--- src/rtl/muldiv_seq_ex.sv ---
// Iterative unsigned multiply/divide unit for the RV32 EX stage (MUL, MULHU, DIVU, REMU).
// Each op takes one bit per cycle, and the unit stalls IF/ID/EX while the op is in flight.
module muldiv_seq_ex #(
  parameter int WIDTH = 32
) (
  input  logic             i_clk,
  input  logic             i_rst_n,
  input  logic             i_start_EX,
  input  logic [1:0]       i_op_EX,
  input  logic [WIDTH-1:0] i_srcA_EX,
  input  logic [WIDTH-1:0] i_srcB_EX,
  input  logic             i_flush_EX,
  output logic             o_stall_EX,
  output logic             o_busy_EX,
  output logic             o_done_EX,
  output logic [WIDTH-1:0] o_result_EX
);

  localparam int CW = $clog2(WIDTH);

  typedef enum logic [1:0] {
    ST_IDLE = 2'd0,
    ST_BUSY = 2'd1,
    ST_DONE = 2'd2
  } state_t;

  state_t           state_r;
  logic [CW-1:0]    cnt_r;
  logic [1:0]       op_r;
  logic [WIDTH-1:0] opnd_r;    // multiplicand or divisor
  logic [WIDTH-1:0] hi_r;      // product high half or remainder
  logic [WIDTH-1:0] lo_r;      // multiplier/product low half or dividend/quotient
  logic             done_r;
  logic             busy_r;
  logic [WIDTH-1:0] result_r;

  logic [WIDTH:0]   add_s;
  logic [WIDTH:0]   shl_s;
  logic [WIDTH:0]   sub_s;
  logic [WIDTH-1:0] hi_nxt_s;
  logic [WIDTH-1:0] lo_nxt_s;
  logic             last_s;
  logic             div_zero_s;

  assign last_s     = (cnt_r == CW'(WIDTH - 1));
  assign div_zero_s = i_op_EX[1] && (i_srcB_EX == {WIDTH{1'b0}});

  // One shift-add (multiply) or restoring-subtract (divide) iteration.
  always_comb begin
    add_s    = {(WIDTH+1){1'b0}};
    shl_s    = {(WIDTH+1){1'b0}};
    sub_s    = {(WIDTH+1){1'b0}};
    hi_nxt_s = hi_r;
    lo_nxt_s = lo_r;
    if (op_r[1] == 1'b0) begin
      add_s    = {1'b0, hi_r} + (lo_r[0] ? {1'b0, opnd_r} : {(WIDTH+1){1'b0}});
      hi_nxt_s = add_s[WIDTH:1];
      lo_nxt_s = {add_s[0], lo_r[WIDTH-1:1]};
    end else begin
      shl_s = {hi_r, lo_r[WIDTH-1]};
      sub_s = shl_s - {1'b0, opnd_r};
      if (shl_s >= {1'b0, opnd_r}) begin
        hi_nxt_s = sub_s[WIDTH-1:0];
        lo_nxt_s = {lo_r[WIDTH-2:0], 1'b1};
      end else begin
        hi_nxt_s = shl_s[WIDTH-1:0];
        lo_nxt_s = {lo_r[WIDTH-2:0], 1'b0};
      end
    end
  end

  // Sequencer FSM with registered done/busy/result.
  always_ff @(posedge i_clk or negedge i_rst_n) begin
    if (!i_rst_n) begin
      state_r  <= ST_IDLE;
      cnt_r    <= {CW{1'b0}};
      op_r     <= 2'b00;
      opnd_r   <= {WIDTH{1'b0}};
      hi_r     <= {WIDTH{1'b0}};
      lo_r     <= {WIDTH{1'b0}};
      done_r   <= 1'b0;
      busy_r   <= 1'b0;
      result_r <= {WIDTH{1'b0}};
    end else if (i_flush_EX) begin
      state_r <= ST_IDLE;
      cnt_r   <= {CW{1'b0}};
      done_r  <= 1'b0;
      busy_r  <= 1'b0;
    end else begin
      case (state_r)
        ST_IDLE: begin
          done_r <= 1'b0;
          if (i_start_EX) begin
            op_r  <= i_op_EX;
            cnt_r <= {CW{1'b0}};
            hi_r  <= {WIDTH{1'b0}};
            if (div_zero_s) begin
              state_r  <= ST_DONE;
              done_r   <= 1'b1;
              busy_r   <= 1'b0;
              opnd_r   <= {WIDTH{1'b0}};
              lo_r     <= {WIDTH{1'b0}};
              result_r <= i_op_EX[0] ? i_srcA_EX : {WIDTH{1'b1}};
            end else begin
              state_r <= ST_BUSY;
              busy_r  <= 1'b1;
              opnd_r  <= i_op_EX[1] ? i_srcB_EX : i_srcA_EX;
              lo_r    <= i_op_EX[1] ? i_srcA_EX : i_srcB_EX;
            end
          end else begin
            state_r <= ST_IDLE;
            busy_r  <= 1'b0;
          end
        end
        ST_BUSY: begin
          hi_r  <= hi_nxt_s;
          lo_r  <= lo_nxt_s;
          cnt_r <= cnt_r + {{(CW-1){1'b0}}, 1'b1};
          if (last_s) begin
            state_r  <= ST_DONE;
            busy_r   <= 1'b0;
            done_r   <= 1'b1;
            result_r <= op_r[0] ? hi_nxt_s : lo_nxt_s;
          end else begin
            state_r <= ST_BUSY;
          end
        end
        ST_DONE: begin
          // The finishing instruction is still in EX, so a held start is not a new op.
          state_r <= ST_IDLE;
          done_r  <= 1'b0;
          busy_r  <= 1'b0;
        end
        default: begin
          state_r <= ST_IDLE;
          done_r  <= 1'b0;
          busy_r  <= 1'b0;
        end
      endcase
    end
  end

  assign o_stall_EX  = i_rst_n & ~i_flush_EX &
                       (((state_r == ST_IDLE) & i_start_EX) | busy_r);
  assign o_busy_EX   = busy_r;
  assign o_done_EX   = done_r;
  assign o_result_EX = result_r;

endmodule

--- config.mk ---
export PLATFORM = ihp-sg13g2
export DESIGN_NAME = muldiv_seq_ex
export DESIGN_NICKNAME = d
export VERILOG_FILES = /design/src/rtl/muldiv_seq_ex.sv
export SDC_FILE = /design/constraint.sdc
export NUM_CORES = 1
export LEC_CHECK = 0
export BUFFER_PORTS_ARGS = -buffer_cell sg13g2_buf_2
export CAP_MARGIN = 20
export CORE_MARGIN = 25
export CORE_UTILIZATION = 43
export DETAILED_ROUTE_END_ITERATION = 6
export GPL_TIMING_DRIVEN = 0
export SYNTH_ARGS = -nofsm -noshare
export SYNTH_HDL_FRONTEND = slang
export SYNTH_SLANG_ARGS = --single-unit
--- constraint.sdc ---
create_clock -name i_clk -period 2.4 [get_ports i_clk]
set_clock_uncertainty 0.1 [all_clocks]
set_input_delay 0 -clock i_clk [delete_from_list [all_inputs] [get_ports i_clk]]
set_output_delay 0 -clock i_clk [all_outputs]
set_load 0.005 [all_outputs]
==> results.json, run 1 <==
{
  "rrSetupSlack_ps": -470,
  "dp.cells": 2155,
  "max-slew-margin-rel_pct": 82.7,
  "synth_flop_cell": "dfrbpq_1",
  "grt_pass1_vias": 16503,
  "violations": "fanout limit, setup timing",
  "die_h_um": 287,
  "fmax_ghz": 0.349,
  "gp_congestion": 0.618,
  "power_frac_comb_pct": 53.2,
  "layout.nets": 2533,
  "dp.final_hpwl_um": 68000,
  "rsz0062_at_grt": "yes",
  "tns_ps": -24400,
  "syn_nets": 1961,
  "antenna_cells": 0,
  "num_vias": 17304,
  "tritoncts": "done",
  "fin_cells": 2472,
  "ant_nets": 0,
  "hold_path_startpoint": "i_op_EX[1]",
  "r2r_cells": 17,
  "required_ps": 2530,
  "hold_slack_ps": 47.3,
  "die_x_um": 287,
  "crit_fanout": 7,
  "yosysUniqueCellTypes": 42,
  "path_clk_slew_ps": 30,
  "synth_most_common_cell": "o21ai_1",
  "yosys.area.top_type": "dfrbpq_1",
  "yosys_register_bits": 139,
  "worstReg2RegStart": "opnd_r[0]",
  "io_buffers": 102,
  "synthCells": 1891,
  "tap_cells": 0,
  "avgRoutedWirePerCell_um": 36.3,
  "drv_fanout": 1,
  "cap_violations": 0,
  "hold_class": "in2reg",
  "vias_per_cell": 7.00,
  "grt_antenna_before_repair": 0,
  "synth_area_leaders": "dfrbpq_1 28%, o21ai_1 8.5%, a21oi_1 8.1%, nand2_1 6.4%, xnor2_1 5.9%",
  "h-tree-depth": 5,
  "setup_violations": 65,
  "initial_core_util_pct": 43.6,
  "end_kind": "flop",
  "die-area_um2": 82400,
  "seq_area_um2": 6820,
  "switching_share_pct": 37.4,
  "seq_power_share_pct": 28.3,
  "wl_um": 89700,
  "status": "complete, but fails checks",
  "layout-drive-gt1-share_pct": 16.5,
  "synth_top_cells_by_count": "226 x o21ai_1, 216 x a21oi_1, 214 x nand2_1",
  "synth_area_um2": 24200,
  "io-pin-count": 105,
  "ys_seq_area_share_pct": 28.2,
  "hold_depth": 7,
  "worst_pin_slew_ps": 435,
  "worstPathArrival_ps": 3000,
  "dr.first_iter.drc_count": 1779,
  "yosys_warnings": 1,
  "cts_buffer_depth": 3,
  "synthToLayoutAreaGrowth_pct": 32.8,
  "global_route.usage.total_pct": 14.0,
  "cts-root-buf": "buf_8",
  "core-area_um2": 55300,
  "p_sw_w": 0.00595,
  "drc_errors": 0,
  "fin_crit_ps": 2870,
  "crit_type": "reg2reg",
  "hold_viol": 0,
  "worst_r2r_endpoint": "o_result_EX[24]",
  "p_total_w": 0.0159,
  "first_pass_iters": 5,
  "cts_buffers": 49,
  "drv_slew": 0,
  "grt_pass1_wl_um": 129000,
  "finalCritPeriodShare_pct": 119,
  "internal-power_w": 0.00995,
  "p_clk_share_pct": 18.5,
  "cts.sinks": 139,
  "start_kind": "flop",
  "pwr_density_cell_nw_per_um2": 496,
  "leakage_nw": 1710,
  "clk_latency_ps": 380,
  "ir_worst_vdd_uv": 9450,
  "synth_area_per_cell_um2": 12.8,
  "hold_end": "lo_r[12]",
  "row_count": 62,
  "grt_overflow_total": 0,
  "worst_slack_ps": -467,
  "synth_top_area_share_pct": 28.2,
  "grt_max_degree": 17,
  "fill_cells": 2991,
  "multiInputGateArea_um2": 14900
}
==> state kept, by name, indices dropped and copies added (netlist names) <==
register / count
lo_r: 32
cnt_r: 5
opnd_r: 32
hi_r: 32
state_r: 2
o_done_EX: 1
op_r: 2
o_busy_EX: 1
o_result_EX: 32
==> per-layer routing <==
| metal | routed length (um) | part of all wire [%] | vias up | global-route usage [%] |
|---|---|---|---|---|
| Metal2 | 37700 | 42 | 8087 | 31.7 |
| Metal5 | 752 | 0.84 | - | 0.198 |
| Metal4 | 12300 | 14 | 81 | 3.32 |
| Metal3 | 38900 | 43 | 1389 | 22.2 |
| Metal1 | - | - | 7747 | - |
==> cells in the final DEF (no fill, tap or decap), drive strengths merged <==
cell         count
buf            702
o21ai          226
a21oi          218
nand2          215
nor2           170
dfrbpq         139
xnor2           99
dlygate4sd3     83
inv             80
nor3            79
and2            66
mux2            52
a221oi          45
nand3           41
nand2b          39
a22oi           36
a21o            35
nor2b           31
nor4            22
or2             19
nand4           16
xor2            16
and3            16
or4              9
or3              9
nand3b           4
and4             4
mux4             1
==> kinds of logic (layout without fill, tap and decap cells) <==
logic type             Yosys count  after routing  synth area share [%]
buffers and inverters          284            865                  11.8
XOR/XNOR                       115            115                  6.91
multiplexers                    53             53                  4.06
AO/OA/AOI/OAI                  560            560                  22.9
flip-flops                     139            139                  28.2
AND/OR/NAND/NOR                740            740                  26.1
==> worst max-delay path by stage <==
stage                     cells past startpoint       from               to
after global routing                         24    lo_r[0]         hi_r[31]
after floorplan                              18  opnd_r[0]  o_result_EX[12]
after global placement                       18  opnd_r[0]  o_result_EX[27]
final                                        17  opnd_r[0]  o_result_EX[24]
after detailed placement                     24    lo_r[0]  o_result_EX[17]
after CTS                                    23    lo_r[0]         hi_r[29]
==> power by group through the flow <==
stage	Combinational (W)	Sequential (W)	Clock, W
finish	0.00846	0.00450	0.00294
global route	0.00896	0.00455	0.00304
CTS	0.00781	0.00449	0.00291
detailed placement	0.00649	0.00450	0
global placement	0.00610	0.00450	0
floorplan	0.00433	0.00437	0
==> cell type report <==
type / instances / share of cell area (%)
plain buffers: 205 / 7.81
clock buffers: 49 / 4.69
clock inverters: 11 / 0.187
inverters: 69 / 1.26
multi-input cells: 1468 / 46.3
flip-flops and latches: 139 / 21.3
repair buffers: 531 / 18.5
==> worst max-delay path, cell delays in order, from the launching register on <==
cell and delay [ps]:
dfrbpq_2 180, nor2b_2 130, buf_1 90, a221oi_1 90
a221oi_1 200, buf_2 150, a21o_2 140, a22oi_1 130
nor4_2 160, o21ai_1 140, a221oi_1 240, buf_4 210
buf_16 100, buf_16 80, nor2_2 30, xnor2_1 190
mux4_1 250, a22oi_1 110
==> metrics by stage <==
stage               cell area, um2  setup WS, ps  utilization (%)
CTS                          31600          -339             57.1
floorplan                    24200           102                -
global placement             25100          -698             45.3
detailed placement           26300         -2530             47.4
global route                 32100          -592             58.0
finish                       32100          -467             58.0
==> what timing repair did <==
action                                  in CTS  in global routing
resized for setup                          201                 46
endpoints found under the setup margin      71                 66
cloned                                       0                  0
setup buffers                              160                 45
hold buffers                                83                  0
pin swaps                                  102                 83
hold endpoints to repair                   108                  0
Power figures use the tool's default switching activity.
==> inputs of run 2 (changes only) <==
--- a/config.mk
+++ b/config.mk
@@ -5,12 +5,14 @@
 export SDC_FILE = /design/constraint.sdc
 export NUM_CORES = 1
 export LEC_CHECK = 0
+export ABC_AREA = 1
 export BUFFER_PORTS_ARGS = -buffer_cell sg13g2_buf_2
 export CAP_MARGIN = 20
 export CORE_MARGIN = 25
 export CORE_UTILIZATION = 43
 export DETAILED_ROUTE_END_ITERATION = 6
 export GPL_TIMING_DRIVEN = 0
+export PLACE_DENSITY = 0.72
 export SYNTH_ARGS = -nofsm -noshare
 export SYNTH_HDL_FRONTEND = slang
 export SYNTH_SLANG_ARGS = --single-unit
==> run 2 against run 1 <==
The flow still finishes with violations (fanout limit, setup timing). Global-route usage down 0.65 points. Critical path depth up 25. Non-clock buffer count up 226. Area after synthesis down 15%. Routed wire length down 11%. Worst setup slack worse by 1100 ps. Register-to-register slack worse by 1100 ps. Largest cell class unchanged. Largest power group unchanged. Highest routed layer unchanged.
==> results.json, run 2 <==
{
  "status": "complete, but fails checks",
  "violations": "fanout limit, setup timing",
  "dp.cells": 1929,
  "final_common_cell": "buf_1",
  "start_kind": "flop",
  "drc_errors": 0,
  "cap_violations": 0,
  "leakage_nw": 1300,
  "tap_cells": 0,
  "internal-power_w": 0.00981,
  "drv_fanout": 1,
  "ir_worst_vdd_uv": 16200,
  "rrSetupSlack_ps": -1600,
  "vias_per_cell": 6.51,
  "io_buffers": 104,
  "ys_seq_area_share_pct": 33.3,
  "end_kind": "flop",
  "dp.final_hpwl_um": 49000,
  "synth_top_area_share_pct": 33.3,
  "first_pass_iters": 5,
  "avgRoutedWirePerCell_um": 30.2,
  "p_clk_share_pct": 19.1,
  "num_vias": 17178,
  "slowest_delay_ps": 230,
  "hold_class": "in2reg",
  "die_x_um": 268,
  "tritoncts": "done",
  "synth_top_cells_by_count": "383 x nand2_1, 217 x a21oi_1, 176 x o21ai_1",
  "crit_type": "reg2reg",
  "pre_cts_ws_ps": -1590,
  "layout-drive-gt1-share_pct": 18.2,
  "wl_metal4_um": 15700,
  "route.metal3.wl_um": 29900,
  "yosys_register_bits": 139,
  "required_ps": 2560,
  "routed.top_layer": "Metal5",
  "synth_area_per_cell_um2": 11.9,
  "max-slew-margin-rel_pct": 83.9,
  "initial_core_util_pct": 43.6,
  "synthToLayoutAreaGrowth_pct": 51.1,
  "hold_viol": 0,
  "path_clk_slew_ps": 30,
  "p_sw_w": 0.00558,
  "fin_crit_ps": 4000,
  "worst_slack_ps": -1600,
  "synth_most_common_cell": "nand2_1",
  "final_cell_mix": "686 x buf_1, 248 x nand2_1, 193 x a21oi_1, 183 x nand2_2, 181 x inv_1",
  "setup_violations": 65,
  "worst_pin_slew_ps": 402,
  "global_route.usage.total_pct": 13.4,
  "grt_pass1_vias": 15434,
  "io-pin-count": 105,
  "yosys_warnings": 1,
  "cpMaxStageDelayCell": "dfrbpq_2",
  "grt_pass1_wl_um": 111000,
  "drv_slew": 0,
  "dr.first_iter.drc_count": 2120,
  "yosys.area.top_type": "dfrbpq_1",
  "row_count": 57,
  "synth_area_um2": 20400,
  "finalCritPeriodShare_pct": 167,
  "layout.nets": 2699,
  "die-area_um2": 71800,
  "switching_share_pct": 36.3,
  "rsz0062_at_grt": "yes",
  "die_h_um": 268,
  "grt_antenna_before_repair": 0,
  "synth_flop_cell": "dfrbpq_1",
  "grt_overflow_total": 0,
  "synth_area_leaders": "dfrbpq_1 33%, nand2_1 14%, a21oi_1 9.6%, o21ai_1 7.8%, inv_1 4.6%",
  "worstPathArrival_ps": 4170,
  "core-area_um2": 46800,
  "syn_nets": 1781,
  "ant_nets": 0,
  "cts.sinks": 139,
  "cts_buffers": 49,
  "power_frac_comb_pct": 51.6,
  "antenna_cells": 0,
  "fin_cells": 2639,
  "crit_fanout": 4,
  "h-tree-depth": 5,
  "cts-root-buf": "buf_8",
  "gp_congestion": 0.555,
  "fmax_ghz": 0.250,
  "grt_max_degree": 17,
  "synthCells": 1711,
  "seq_power_share_pct": 29.3,
  "p_total_w": 0.0154,
  "critPathTopFamily": "simple AND/OR/NAND/NOR gates",
  "wl_metal2_um": 33600,
  "path_buf_inv": 4,
  "wl_um": 79700,
  "yosysUniqueCellTypes": 33,
  "cts_buffer_depth": 3,
  "clk_latency_ps": 380,
  "crit_top_cell": "nand2_2",
  "pwr_density_cell_nw_per_um2": 498
}
[run 2: cell types whose count changed in the layout (fill, tap and decap cells not counted), moves of 58 or more]
cell / delta
buf_1: +285
nand2_2: +179
inv_1: +110
xnor2_1: -75
and2_1: -64
nand3_1: +58
[run 2: metal layers]
metal   vias to the layer above  global-route usage, %
Metal5                        -                      0
Metal4                       74                   4.07
Metal3                     1805                   18.3
Metal2                     7727                   33.2
Metal1                     7572                      -
[run 2: what timing repair did]
action                                 CTS  global route
hold buffers                           100             0
setup endpoints to repair               65            65
cloned                                   0             0
resized for setup                      114           128
endpoints found under the hold margin  107             0
setup buffers                          537           114
pin swaps                               49            74
[run 2: cell type report]
class                           count  area, um2
Clock buffer                       50       1510
Buffer                             92       1280
Fill cell                        2151      16000
Timing Repair Buffer              870       8240
Multi-Input combinational cell   1278      11800
Sequential cell                   139       6820
Clock inverter                     11       59.9
Inverter                          199       1160
[run 2: final timing paths]
| path | end | from | cells past startpoint |
|---|---|---|---|
| setup / recovery | o_result_EX[30] | lo_r[0] | 42 |
| hold / removal | state_r[1] | i_op_EX[1] | 7 |
| setup reg to reg | o_result_EX[30] | lo_r[0] | 42 |
| hold reg to reg | o_result_EX[7] | o_result_EX[7] | 2 |
| max in group asynchronous | hi_r[1] | i_rst_n | 5 |
| min in group asynchronous | opnd_r[18] | i_rst_n | 3 |
[run 2: worst reg2reg max path: cells and delay by family, from the launching register on]
family / cells / stage delay, ps
DFF: 1 / 230
AOI/OAI and AO/OA: 1 / 130
buffers and inverters: 4 / 330
and+or+nand+nor: 37 / 3100
[run 2: cells by family (layout without fill, tap and decap cells)]
group	after synthesis	after routing	synth area share [%]
AO/OA/AOI/OAI	433	433	19.7
XOR/XNOR	34	34	2.41
flip-flops	139	139	33.3
AND/OR/NAND/NOR	811	811	32.5
buffers and inverters	294	1222	12.1
[run 2: power groups by stage]
stage	clock network [W]	registers [W]	logic, W
final	0.00293	0.00451	0.00794
after global routing	0.00304	0.00456	0.00848
after CTS	0.00289	0.00447	0.00648
after detailed placement	0	0.00449	0.00477
after global placement	0	0.00449	0.00450
after floorplan	0	0.00443	0.00333
[run 2: metrics by stage]
stage	setup TNS, ps	utilization [%]	hold slack, ps	cell area [um2]
after floorplan	-25800	-	-71.3	20600
after global placement	-63120	46.0	85.1	21600
after detailed placement	-83050	47.8	99.2	22400
after CTS	-63670	64.1	108	30000
after global routing	-110100	65.9	146	30900
final	-90610	65.9	120	30900
==> inputs of run 3 (changes only) <==
--- a/config.mk
+++ b/config.mk
@@ -11,7 +11,6 @@
 export CORE_MARGIN = 25
 export CORE_UTILIZATION = 43
 export DETAILED_ROUTE_END_ITERATION = 6
-export GPL_TIMING_DRIVEN = 0
 export PLACE_DENSITY = 0.72
 export SYNTH_ARGS = -nofsm -noshare
 export SYNTH_HDL_FRONTEND = slang
==> run 3 against run 2 <==
The flow still finishes with violations (fanout limit, setup timing). Final cell count decreased by 1.1%. Clock-buffer cell count down 1. Sequential cell count unchanged. Worst setup slack better by 310 ps. First-iteration DRC count shrank 18%. Critical endpoint is now o_result_EX[14]. Largest power group unchanged.
==> results.json, run 3 (synthesized netlist as in run 2, its figures left out) <==
{
  "status": "complete, but fails checks",
  "violations": "fanout limit, setup timing",
  "setup_violations": 65,
  "path_clk_slew_ps": 30,
  "worst_slack_ps": -1290,
  "ant_nets": 0,
  "dp.final_hpwl_um": 42500,
  "layout-drive-gt1-share_pct": 15.8,
  "worst_r2r_endpoint": "o_result_EX[14]",
  "die_x_um": 268,
  "cts_buffer_depth": 3,
  "start_kind": "flop",
  "h-tree-depth": 5,
  "vias_per_cell": 6.29,
  "worstPathArrival_ps": 3850,
  "io_buffers": 104,
  "end_kind": "flop",
  "crit_top_cell": "nand2_2",
  "dp.cells": 2115,
  "hold_viol": 0,
  "fmax_ghz": 0.271,
  "cts-root-buf": "buf_8",
  "finalCritPeriodShare_pct": 154,
  "global_route.usage.total_pct": 12.3,
  "cts.sinks": 139,
  "fin_crit_ps": 3690,
  "wl_metal4_um": 10200,
  "wl_metal2_um": 31700,
  "final_cell_mix": "690 x buf_1, 289 x nand2_1, 189 x a21oi_1, 182 x inv_1, 176 x o21ai_1",
  "max-slew-margin-rel_pct": 85.2,
  "gp_congestion": 0.528,
  "io-pin-count": 105,
  "dr.first_iter.drc_count": 1741,
  "die-area_um2": 71800,
  "cap_violations": 0,
  "grt_pass1_wl_um": 105000,
  "row_count": 57,
  "drc_errors": 0,
  "initial_core_util_pct": 43.6,
  "rrSetupSlack_ps": -1290,
  "r2r_cells": 47,
  "crit_type": "reg2reg",
  "ir_worst_vdd_uv": 18500,
  "wl_um": 68700,
  "final_common_cell": "buf_1",
  "grt_overflow_total": 0,
  "num_vias": 16411,
  "first_pass_iters": 5,
  "grt_antenna_before_repair": 0,
  "synthToLayoutAreaGrowth_pct": 44.5,
  "drv_slew": 0,
  "slowest_delay_ps": 200,
  "drv_fanout": 1,
  "grt_pass1_vias": 15353,
  "crit_path_start": "hi_r[0]",
  "core-area_um2": 46800,
  "worstReg2RegStart": "hi_r[0]",
  "hold_path_startpoint": "i_op_EX[0]",
  "die_h_um": 268,
  "p_total_w": 0.0142,
  "rsz0062_at_grt": "yes",
  "clk_latency_ps": 370,
  "tap_cells": 0,
  "stdcell_area_um2": 29500,
  "leakage_nw": 1340,
  "placed_area_um2": 23200,
  "required_ps": 2560,
  "fill_cells": 2275,
  "crit_fanout": 5,
  "fin_cells": 2609,
  "cts_buffers": 49,
  "cpMaxStageDelayCell": "dfrbpq_2",
  "worst_pin_slew_ps": 370,
  "tritoncts": "done",
  "avgRoutedWirePerCell_um": 26.3,
  "hold_class": "in2reg",
  "pwr_density_cell_nw_per_um2": 479,
  "tns_ps": -78400,
  "route.metal3.wl_um": 26600,
  "layout.nets": 2670,
  "critPathCapture": "o_result_EX[14]",
  "antenna_cells": 0,
  "grt_max_degree": 17
}
-- run 3: cell count changes in the layout (fill, tap and decap cells not counted), sizes merged --
cell	delta
buf	-21
dlygate4sd2	-3
dlygate4sd3	-6
-- run 3: power breakdown --
part / total, W / switching, W / internal [W]
logic: 0.00671 / 0.00378 / 0.00293
clock network: 0.00293 / 0.000938 / 0.00199
registers: 0.00452 / 0.000352 / 0.00417
total: 0.0142 / 0.00507 / 0.00909
-- run 3: final cells by class --
class	count	area (um2)	share of cell area, %
Clock buffer	49	1500	5.09
Clock inverter	11	59.9	0.203
Inverter	199	1170	3.95
Multi-Input combinational cell	1278	11700	39.5
Sequential cell	139	6820	23.1
Timing Repair Buffer	933	8320	28.2
-- run 3: timing repair --
action	CTS	global route
setup buffers	381	47
setup endpoints to repair	65	66
hold buffers	94	0
pin swaps	35	46
endpoints found under the hold margin	108	0
resized for setup	68	82
-- run 3: worst min path at each step --
stage | slack, ps | depth (start not counted) | to
after global routing | 120 | 4 | op_r[0]
final | 140 | 4 | op_r[0]
after global placement | 90 | 3 | o_stall_EX
after CTS | 130 | 4 | op_r[0]
after floorplan | -70 | 1 | o_stall_EX
after detailed placement | 100 | 3 | o_stall_EX
-- run 3: per-layer routing --
layer | GRT usage, % | part of all wire [%] | vias up
Metal3 | 16.9 | 39 | 1403
Metal5 | 0 | 0.33 | -
Metal1 | - | - | 7504
Metal2 | 31.5 | 46 | 7472
Metal4 | 2.59 | 15 | 32
-- run 3: through the flow --
step | hold WS, ps | util, % | setup slack, ps
after floorplan | -71.3 | - | -555
after global placement | 89.9 | 49.6 | -849
after detailed placement | 100 | 49.6 | -927
after CTS | 129 | 62.5 | -908
after global routing | 120 | 63.1 | -1550
final | 137 | 63.1 | -1290
-- run 3: critical path: cells and delay by family (launching register included) --
family / cells / cell delay, ps
compound gates: 3 / 150
buf+inv: 7 / 570
flops: 1 / 200
simple gates: 37 / 2550
